## src/rtl/vmm_pkg.sv

```systemverilog
// vmm_pkg: types and defaults shared by the VMM datapath blocks
//   state_t    : sequencer state encoding (IDLE, SHIFT, DONE)
//   DEF_WIDTH  : default operand/result width
package vmm_pkg;
    localparam int DEF_WIDTH = 8;
    typedef enum logic [1:0] {IDLE, SHIFT, DONE} state_t;
endpackage

```

## src/rtl/serial_fa_cell.sv

```systemverilog
// serial_fa_cell: bit-serial full adder with a registered carry
//   clk, rst          : clock, async active-high reset
//   a, b              : operand bits for this cycle
//   cin_load, cin_val : overwrite the carry flop with cin_val
//   en                : advance the carry by one bit position
//   s                 : combinational sum bit of a, b and the stored carry
//   cout              : stored carry
module serial_fa_cell (
    input  logic clk,
    input  logic rst,
    input  logic a,
    input  logic b,
    input  logic cin_load,
    input  logic cin_val,
    input  logic en,
    output logic s,
    output logic cout
);
    logic c;
    always_ff @(posedge clk or posedge rst)
        if (rst) c <= 1'b0;
        else if (cin_load) c <= cin_val;
        else if (en) c <= (a & b) | (a & c) | (b & c);
    assign s    = a ^ b ^ c;
    assign cout = c;
endmodule

```

## src/rtl/serial_addsub_seq.sv

```systemverilog
// serial_addsub_seq: LSB-first bit-serial add/sub sequencer with valid/ready ends
//   clk, rst                          : clock, async active-high reset
//   in_valid/in_ready, op_a, op_b, sub : operand pair handshake (sub=1: A-B)
//   abort                             : cancel the operation in flight
//   busy                              : high while bits are being processed
//   out_valid/out_ready               : result handshake
//   result, carry_out, ovf            : sum/difference, final carry, signed overflow
module serial_addsub_seq import vmm_pkg::*; #(
    parameter int WIDTH = DEF_WIDTH
) (
    input  logic             clk,
    input  logic             rst,
    input  logic             in_valid,
    output logic             in_ready,
    input  logic [WIDTH-1:0] op_a,
    input  logic [WIDTH-1:0] op_b,
    input  logic             sub,
    input  logic             abort,
    output logic             busy,
    output logic             out_valid,
    input  logic             out_ready,
    output logic [WIDTH-1:0] result,
    output logic             carry_out,
    output logic             ovf
);
    localparam int CNT_W = $clog2(WIDTH);
    state_t state, nxt;
    logic [WIDTH-1:0] a_sh, b_sh, res;
    logic [CNT_W-1:0] cnt;
    logic msb_a, msb_b_eff, accept, last, step, s_bit;
    assign accept = (state == IDLE) & in_valid & ~abort;
    assign last   = cnt == CNT_W'(WIDTH - 1);
    assign step   = (state == SHIFT) & ~abort;
    // Subtraction is A + ~B + 1: B is inverted on load and the carry seeded with sub.
    // An abort outside IDLE reloads the carry with 0 to clear it.
    serial_fa_cell u_fa (
        .clk      (clk),
        .rst      (rst),
        .a        (a_sh[0]),
        .b        (b_sh[0]),
        .cin_load (accept | (abort & (state != IDLE))),
        .cin_val  (accept & sub),
        .en       (step),
        .s        (s_bit),
        .cout     (carry_out)
    );
    always_ff @(posedge clk or posedge rst)
        if (rst) state <= IDLE;
        else state <= nxt;
    always_comb begin
        nxt       = state;
        in_ready  = state == IDLE;
        busy      = state == SHIFT;
        out_valid = state == DONE;
        case (state)
            IDLE:    nxt = accept ? SHIFT : IDLE;
            SHIFT:   nxt = abort ? IDLE : (last ? DONE : SHIFT);
            DONE:    nxt = (abort | out_ready) ? IDLE : DONE;
            default: nxt = IDLE;
        endcase
    end
    always_ff @(posedge clk or posedge rst)
        if (rst) begin
            a_sh      <= '0;
            b_sh      <= '0;
            res       <= '0;
            cnt       <= '0;
            msb_a     <= 1'b0;
            msb_b_eff <= 1'b0;
        end else if (accept) begin
            a_sh      <= op_a;
            b_sh      <= op_b ^ {WIDTH{sub}};
            cnt       <= '0;
            msb_a     <= op_a[WIDTH-1];
            msb_b_eff <= op_b[WIDTH-1] ^ sub;
        end else if (step) begin
            a_sh <= a_sh >> 1;
            b_sh <= b_sh >> 1;
            res  <= {s_bit, res[WIDTH-1:1]};
            if (!last) cnt <= cnt + CNT_W'(1);
        end
    assign result = res;
    assign ovf    = (msb_a == msb_b_eff) & (res[WIDTH-1] != msb_a);
endmodule

```

## config.mk

```make
export PLATFORM = ihp-sg13g2
export DESIGN_NAME = serial_addsub_seq
export DESIGN_NICKNAME = d
export VERILOG_FILES = /design/src/rtl/vmm_pkg.sv /design/src/rtl/serial_fa_cell.sv /design/src/rtl/serial_addsub_seq.sv
export SDC_FILE = /design/constraint.sdc
export NUM_CORES = 1
export LEC_CHECK = 0
export BUFFER_PORTS_ARGS = -buffer_cell sg13g2_buf_2
export CORE_UTILIZATION = 55
export DETAILED_ROUTE_END_ITERATION = 10
export PLACE_DENSITY_LB_ADDON = 0.2
export SYNTH_ARGS = -nofsm -noshare
export SYNTH_HDL_FRONTEND = slang
export SYNTH_SLANG_ARGS = --single-unit
```

## constraint.sdc

```tcl
create_clock -name clk -period 1.1 [get_ports clk]
set_clock_uncertainty 0.05 [all_clocks]
set_input_delay 0.22 -clock clk [delete_from_list [all_inputs] [get_ports clk]]
set_output_delay 0.22 -clock clk [all_outputs]
set_load 0.02 [all_outputs]
```

* Word-level counts from Yosys, hierarchy flattened
Index checks and enable logic that the tools add are counted.
** Word-level totals
- Register bits :: 32
- Latch bits :: 0
- Bits in writable memories :: 0
- Memory bits (read-only) :: 0
- Bits of input ports :: 22
- Output and inout bits :: 13
- Logic and storage cells :: 54
- Memories kept :: 0
** Operators by class
- $add $sub $neg :: 1
- Multipliers :: 0
- Divide/modulo/power cells :: 0
- $lt $le $gt $ge :: 0
- Equal/unequal tests :: 6
- Shifts and indexed selects :: 0
- Muxes and demuxes :: 14
- Bitwise logic cells :: 19
- Reductions and logical operators :: 6
** Operator list (count)
- $mux W8 :: 4
- $and A1 B1 Y1 :: 9
- $mux W3 :: 3
- $xor A8 B8 Y8 :: 1
- $mux W2 :: 3
- $pmux W2 S3 :: 1
- $reduce_bool A2 Y1 :: 3
- $or A1 B1 Y1 :: 4
- $reduce_and A2 Y1 :: 2
- $add A3 B1 Y3 const B :: 1
- $eq A3 B3 Y1 const B :: 1
- $mux W1 :: 3
- $xor A1 B1 Y1 :: 3
- $eq A2 B1 Y1 const B :: 1
- $eq A2 B2 Y1 const B :: 1
- $logic_not A2 Y1 :: 1
- $ne A2 B2 Y1 const B :: 1
- $not A1 Y1 :: 2
- $eq A1 B1 Y1 :: 1
- $ne A1 B1 Y1 :: 1

* Depth between registers and ports, before layout
Gate-level depths: netlist of run 1.
- Word-level depth :: 5
- Depth in mapped cells :: 6
- Gate-level depth less buffers :: 4

* Cells and area by module
Synthesis of run 1 repeated with hierarchy kept, for this count alone.
** Second synthesis, totals
- Cells, all modules :: 177
- Area, all modules :: 3150.6 sq um
** Modules (own cells, without submodules)
- serial_addsub_seq :: instances 1, cells an instance 167, area an instance 3009.0 sq um
- serial_fa_cell :: instances 1, cells an instance 10, area an instance 141.5 sq um

* Worst setup path after synthesis of run 1
No wires, ideal clock.
- Kind :: flip-flop to flip-flop
- From :: register state[1]
- To :: register res[7] (netlist: result[7])
- Arrival time :: 715 ps
- Required time :: 928 ps
- Setup slack :: 213 ps
- Stages on the path, launching flop included :: 5
- Path buffers :: 1
- Clock period less this slack :: 887 ps
- Cells stage by stage :: dfrbpq_1 nand2b_2 buf_8 nor2_2 mux2_1
** On the way
- Longest elaborated chain between the ends :: 5
- Elaborated cells on any way between the ends :: 7
- Those cells by class :: eq/ne: 1; bitwise: 4; reduce/logical: 2
** RTL lines
- start: declaration :: RTL line serial_addsub_seq.sv:27 : state_t state, nxt;
- start signal: assignment :: RTL line serial_addsub_seq.sv:49 : else state <= nxt;
- $logic_not A2 Y1 :: RTL line serial_addsub_seq.sv:31 : assign accept = (state == IDLE) & in_valid & ~abort;
- $and A1 B1 Y1 (2 in series) :: RTL line serial_addsub_seq.sv:31
- $not A1 Y1 (no source line)
- $reduce_and A2 Y1 (no source line) *
- end signal: assignment :: RTL line serial_addsub_seq.sv:79 : res <= {s_bit, res[WIDTH-1:1]};
- end: declaration :: RTL line serial_addsub_seq.sv:28 : logic [WIDTH-1:0] a_sh, b_sh, res;
Every way passes the cells marked *; elsewhere a longest branch is shown, timed or not.
A chain may end at the register's enable or synchronous reset.

* Worst setup path in the final report of run 1
- From :: register state[1]
- To :: register res[0] (netlist: result[0])
Same word-level chain as after synthesis.

==> key figures, run 1 <==
Status
  • Status: finished, final reports clean

Detailed routing
  • First-pass iteration count of the detailed router: 4
  • Via count: 1452
  • WL Metal2: 3184 um
  • ANT nets after route: 0
  • Vias/cell: 6.050
  • Metal3 WL post-DR: 2502 um
  • Initial DRC Count: 90
  • Metal4 WL: 178 um
  • Wire per inst: 24.43 um
  • Total Wirelength: 5864 um
  • DRC viols: 0

Clocking
  • Root Buffer: buf_4
  • Worst-skew pair later-pin latency: 220 ps
  • Max clock buf depth: 2
  • H-tree level count: 3
  • Total CTS buffers: 9
  • TritonCTS clock tree: built
  • CTS sink count: 32
  • Clock transition at the registers of the reported paths: 40 ps
  • Hold Buf Count CTS: 0

Timing
  • Pins over their fanout limit: 0
  • Fin crit share: 0.9428
  • Least-Margin Pin Slew: 217.3 ps
  • Minimum clock period after layout: 1037 ps
  • Unrepaired setup endpoints after global routing: false
  • Final worst slack: 62.92 ps
  • Max-slew violations: 0
  • Final Setup Violations: 0
  • Hold Vio Cnt, Final: 0
  • Rel. slew slack: 0.9133
  • Setup_tns: 0 ps
  • Peak Freq: 964.3 MHz

Pwr
  • Sequential share of power: 0.610
  • Sw Ratio: 0.2280
  • NetSw: 814.6 uW
  • Clock power frac: 0.158
  • Static leakage: 127.3 nW
  • P_int: 2.758 mW
  • VDD IR-drop max: 10.22 mV
  • Power per cell area: 946.7 nW/um^2
  • Combinational Power Share: 0.232

Cells and area
  • Final instance area: 3774 um^2
  • Final nets: 264
  • Fillers: 273
  • Storage element area: 1571 um^2
  • Area growth from synthesis to layout: 18.32%
  • ANT cells: 0
  • Share of layout cells above drive strength 1: 0.2542
  • Core Util, Final: 0.6929
  • Multi-input logic area: 1315 um^2

Global routing
  • GR Overflow Total: 0
  • Initial antenna violation count: 0
  • Largest net degree at the start of global routing: 9
  • Gr usage total: 0.07199
  • First-pass GRT wire length: 9597 um
  • Vias in the first global route: 1578

Floorplanning
  • Die Area: 12360 um^2
  • N_taps: 0
  • Core area: 5447 um^2
  • DIE WIDTH: 111.2 um
  • # rows: 19
  • I/O pins: 35
  • Die Y: 111.2 um
  • Initial Util: 0.5856

Synth
  • Distinct cells, synth: 31
  • Synthesized Nets: 201
  • Main synth FF type: dfrbpq_1
  • Post-synthesis cell area: 3190 um^2
  • Synth top area share: 0.4916
  • Yosys warning count: 1
  • Post-synth top area cell: dfrbpq_1
  • Synth area leaders: dfrbpq_1, a22oi_1, mux2_1, xnor2_1, nor3_1
  • Yosys reg bits: 32
  • Gate Count Post-Synth: 179
  • Avg Cell Area, Syn: 17.82 um^2
  • Most common cell in the netlist: dfrbpq_1
  • Post-synth top cells: dfrbpq_1, a22oi_1, inv_1
  • Sequential fraction of the synthesis area: 0.4916

Worst setup path
  • Cells along the critical path: nand2b_2, buf_1, nor2_2, mux2_1
  • Endpoint type of the worst setup path: flip-flop
  • CP max stage delay: 220 ps
  • Crit Path Category: reg -> reg
  • WP data required: 1150 ps
  • Worst setup SP type: flip-flop
  • Arr. time, crit path: 1090 ps
  • Critical path's slowest cell: mux2_1
  • CP Max Fanout: 8

Min path
  • Min-Delay Path Class: in -> reg

Placed design
  • IO Port Bufs: 34
  • Cell Area, Placed: 3553 um^2
  • DP HPWL: 4509 um
  • Pre-CTS setup slack: 68.24 ps
  • Gp weighted congestion: 0.4763

Flow run
  • # Max-Cap Violations: 0
routing by layer:
metal	vias up	global-route usage	share of wire
Metal5	-	0	0
Metal4	0	0.001167	0.030
Metal3	37	0.1034	0.43
Metal2	638	0.1953	0.54
Metal1	777	-	-
final timing paths:
path	start	endpoint	slack [ps]	cells past startpoint
min in group asynchronous	rst	cnt[2]	290	2
worst max-delay path	state[1]	result[0]	60	4
worst max register to register	state[1]	result[0]	60	4
worst min register to register	a_sh[4]	a_sh[4]	250	2
worst min-delay path	op_a[1]	a_sh[1]	120	3
max in group asynchronous	rst	msb_b_eff	430	3
power by group through the flow:
stage,Clock [mW],Sequential [mW],Combinational (mW)
after CTS,0.573,2.18,0.820
after detailed placement,0,2.20,0.798
after global placement,0,2.18,0.775
after floorplan,0,2.24,0.482
after global routing,0.639,2.21,0.912
final,0.564,2.18,0.831
cell usage in the layout (no fill, tap or decap), types with 3 or more instances in the layout:
cell type / n
buf_2: 37
dfrbpq_1: 30
buf_1: 22
a22oi_1: 20
inv_1: 18
nor3_1: 13
o21ai_1: 12
nor2b_1: 12
xnor2_1: 10
buf_4: 9
mux2_1: 8
a221oi_1: 7
or3_1: 7
buf_8: 6
a21o_1: 5
and3_1: 3
registers in the layout, summed over array words and instances (netlist names):
name,count
cnt,3
msb_b_eff,1
state,2
msb_a,1
u_fa.cout,1
result,8
a_sh,8
b_sh,8
worst max-delay path: cells and delay by family (launching register included):
kind,cells,cell delay (ps)
muxes,1,220
DFF,1,200
and+or+nand+nor,2,330
buffers and inverters,1,120
final cells by class:
cell class,count,area share
sequential,32,0.4163
timing repair buffer,65,0.1687
inverter,20,0.03173
clock buffer,9,0.03462
multi-input combinational,114,0.3486
kinds of logic (layout without fill, tap and decap cells):
group,count (synthesis),after routing,synth area share
compound gates,46,46,0.1596
xor+xnor,10,10,0.04552
buf+inv,33,94,0.09615
flops,32,32,0.4916
mux,8,8,0.04552
simple gates,50,50,0.1616
per-stage QoR:
step	hold slack, ps	cells	total power, mW
2_1_floorplan	226.8	179	2.720
3_3_place_gp	240.4	227	2.956
3_5_place_dp	244.3	227	2.993
4_1_cts	116.9	238	3.574
5_1_grt	110.3	240	3.763
6_report	120.3	240	3.573
timing repair:
item                                    CTS  global route
pin swaps                                 1             1
setup buffers                             2             2
endpoints found under the setup margin    2             2
gates resized for setup                   6             3
gates cloned                              0             0
Note: power is estimated with default switching activity, not from simulation.
==> inputs of run 2 (changes only) <==
--- a/config.mk
+++ b/config.mk
@@ -5,8 +5,9 @@
 export SDC_FILE = /design/constraint.sdc
 export NUM_CORES = 1
 export LEC_CHECK = 0
+export ABC_AREA = 1
 export BUFFER_PORTS_ARGS = -buffer_cell sg13g2_buf_2
-export CORE_UTILIZATION = 55
+export CORE_UTILIZATION = 54
 export DETAILED_ROUTE_END_ITERATION = 10
 export PLACE_DENSITY_LB_ADDON = 0.2
 export SYNTH_ARGS = -nofsm -noshare
==> run 2 against run 1 <==
  * Final cell count is 3.3% lower
  * Hold slack improved by 22 ps
  * Sequential share of layout area grew 4.5 points
  * Power decreased by 7.2%
  * Critical path type unchanged
  * Critical endpoint is now result[1]
  * Largest cell class unchanged
  * Largest power group unchanged
==> key figures, run 2 <==
Timing
  • Least-Margin Pin Slew: 216.2 ps
  • Final Setup Violations: 0
  • Final worst slack: 75.89 ps
  • Fin Hold WS: 141.9 ps
  • Minimum clock period after layout: 1024 ps
  • Fin crit share: 0.9310
  • Setup_tns: 0 ps
  • Unrepaired setup endpoints after global routing: false
  • Pins over their fanout limit: 0
  • Peak Freq: 976.5 MHz
  • Rel. slew slack: 0.9138
  • Hold Vio Cnt, Final: 0
  • Max-slew violations: 0

Global routing
  • GR Overflow Total: 0
  • First-pass GRT wire length: 8200 um
  • Largest net degree at the start of global routing: 9
  • Initial antenna violation count: 0
  • Gr usage total: 0.06719
  • Vias in the first global route: 1328

Synth
  • Post-synthesis cell area: 2834 um^2
  • Most common cell in the netlist: nand2_1
  • Synthesized Nets: 199
  • Post-synth top cells: nand2_1, dfrbpq_1, nand3_1
  • Post-synth top area cell: dfrbpq_1
  • Gate Count Post-Synth: 177
  • Yosys reg bits: 32
  • Yosys warning count: 1
  • Main synth FF type: dfrbpq_1
  • Avg Cell Area, Syn: 16.01 um^2
  • Synth area leaders: dfrbpq_1, nand2_1, nand3_1, xor2_1, mux2_1
  • Distinct cells, synth: 19
  • Synth top area share: 0.5531
  • Sequential fraction of the synthesis area: 0.5531

Detailed routing
  • Wire per inst: 21.84 um
  • Initial DRC Count: 80
  • Total Wirelength: 5066 um
  • ANT nets after route: 0
  • DRC viols: 0
  • Vias/cell: 5.565
  • Via count: 1291
  • First-pass iteration count of the detailed router: 4

Cells and area
  • Core Util, Final: 0.6933
  • Multi-input logic area: 1112 um^2
  • Final nets: 256
  • Commonest non-fill, non-tap cell in the layout: nand2_1
  • Share of layout cells above drive strength 1: 0.2457
  • Most frequent cells in the layout: nand2_1, buf_2, dfrbpq_1, nand3_1, inv_1
  • Storage element area: 1568 um^2
  • Post-Layout Cell Count: 232
  • ANT cells: 0
  • Area growth from synthesis to layout: 19.85%
  • Fillers: 241
  • Final instance area: 3397 um^2

Min path
  • Min-Delay Path Class: in -> reg

Worst setup path
  • WP data required: 1150 ps
  • Worst setup SP type: flip-flop
  • CP max stage delay: 220 ps
  • Endpoint type of the worst setup path: flip-flop
  • CP Max Fanout: 6
  • Crit Path Category: reg -> reg
  • Cells along the critical path: inv_2, nor3_2, buf_1, buf_2, mux2_1
  • Critical path's slowest cell: dfrbpq_1
  • Arr. time, crit path: 1070 ps

Placed design
  • IO Port Bufs: 34
  • Total placed cells including tap cells: 221
  • Gp weighted congestion: 0.5085
  • DP HPWL: 3932 um
  • Cell Area, Placed: 3246 um^2
  • Pre-CTS setup slack: 26.98 ps

Clocking
  • TritonCTS clock tree: built
  • Clock transition at the registers of the reported paths: 40 ps
  • Worst-skew pair later-pin latency: 220 ps
  • Max clock buf depth: 2
  • CTS sink count: 32
  • Total CTS buffers: 9
  • Hold Buf Count CTS: 0
  • H-tree level count: 3
  • Root Buffer: buf_4

Pwr
  • VDD IR-drop max: 10.31 mV
  • Static leakage: 114.4 nW
  • Power Total: 3.317 mW
  • Power per cell area: 976.5 nW/um^2

Floorplanning
  • N_taps: 0
  • Core area: 4899 um^2
  • DIE WIDTH: 107.4 um
  • Die Area: 11540 um^2
  • # rows: 18
  • I/O pins: 35
  • Initial Util: 0.5785
  • Die Y: 107.4 um

Status
  • Status: finished, final reports clean

Flow run
  • # Max-Cap Violations: 0
## run 2: where the power goes
part	internal (mW)	total (mW)	switching [mW]
logic	0.284	0.619	0.334
registers	2.01	2.14	0.135
clock network	0.298	0.555	0.256
## run 2: cells by family after synthesis
kind of cell,Yosys count,synth area share
and+or+nand+nor,98,0.2746
DFF,32,0.5531
buffers and inverters,22,0.05570
AOI/OAI and AO/OA,10,0.03201
xor gates and xnor gates,9,0.04609
muxes,6,0.03841
## run 2: area by class of cell
class | count | area share
inverter | 15 | 0.02457
multi-input combinational | 123 | 0.3275
clock buffer | 9 | 0.03846
timing repair buffer | 53 | 0.1480
sequential | 32 | 0.4615
## run 2: what timing repair did
action,4_1_cts,5_1_grt
setup buffers,0,2
hold endpoints to repair,0,0
endpoints found under the setup margin,0,8
resized for setup,0,1
## run 2: worst paths after layout
| check | startpoint | end | slack (ps) | cells after the start |
|---|---|---|---|---|
| worst max-delay path | state[0] | result[1] | 80 | 5 |
| worst max register to register | state[0] | result[1] | 80 | 5 |
| worst min register to register | b_sh[7] | b_sh[7] | 260 | 2 |
| max in group asynchronous | rst | result[1] | 340 | 4 |
| worst min-delay path | op_a[7] | msb_a | 140 | 3 |
| min in group asynchronous | rst | b_sh[0] | 290 | 2 |
## run 2: metal layers
layer / global-route usage / part of all wire / vias up / wire length, um
Metal1: - / - / 703 / -
Metal5: 0 / 0 / - / 0
Metal4: 0 / 0.010 / 0 / 52
Metal3: 0.09994 / 0.42 / 11 / 2136
Metal2: 0.1784 / 0.57 / 577 / 2876
## run 2: critical path: cells and delay by family (launching register included)
family                 cells  cell delay (ps)
muxes                      1              170
buffers and inverters      3              290
and+or+nand+nor            1              170
DFF                        1              220
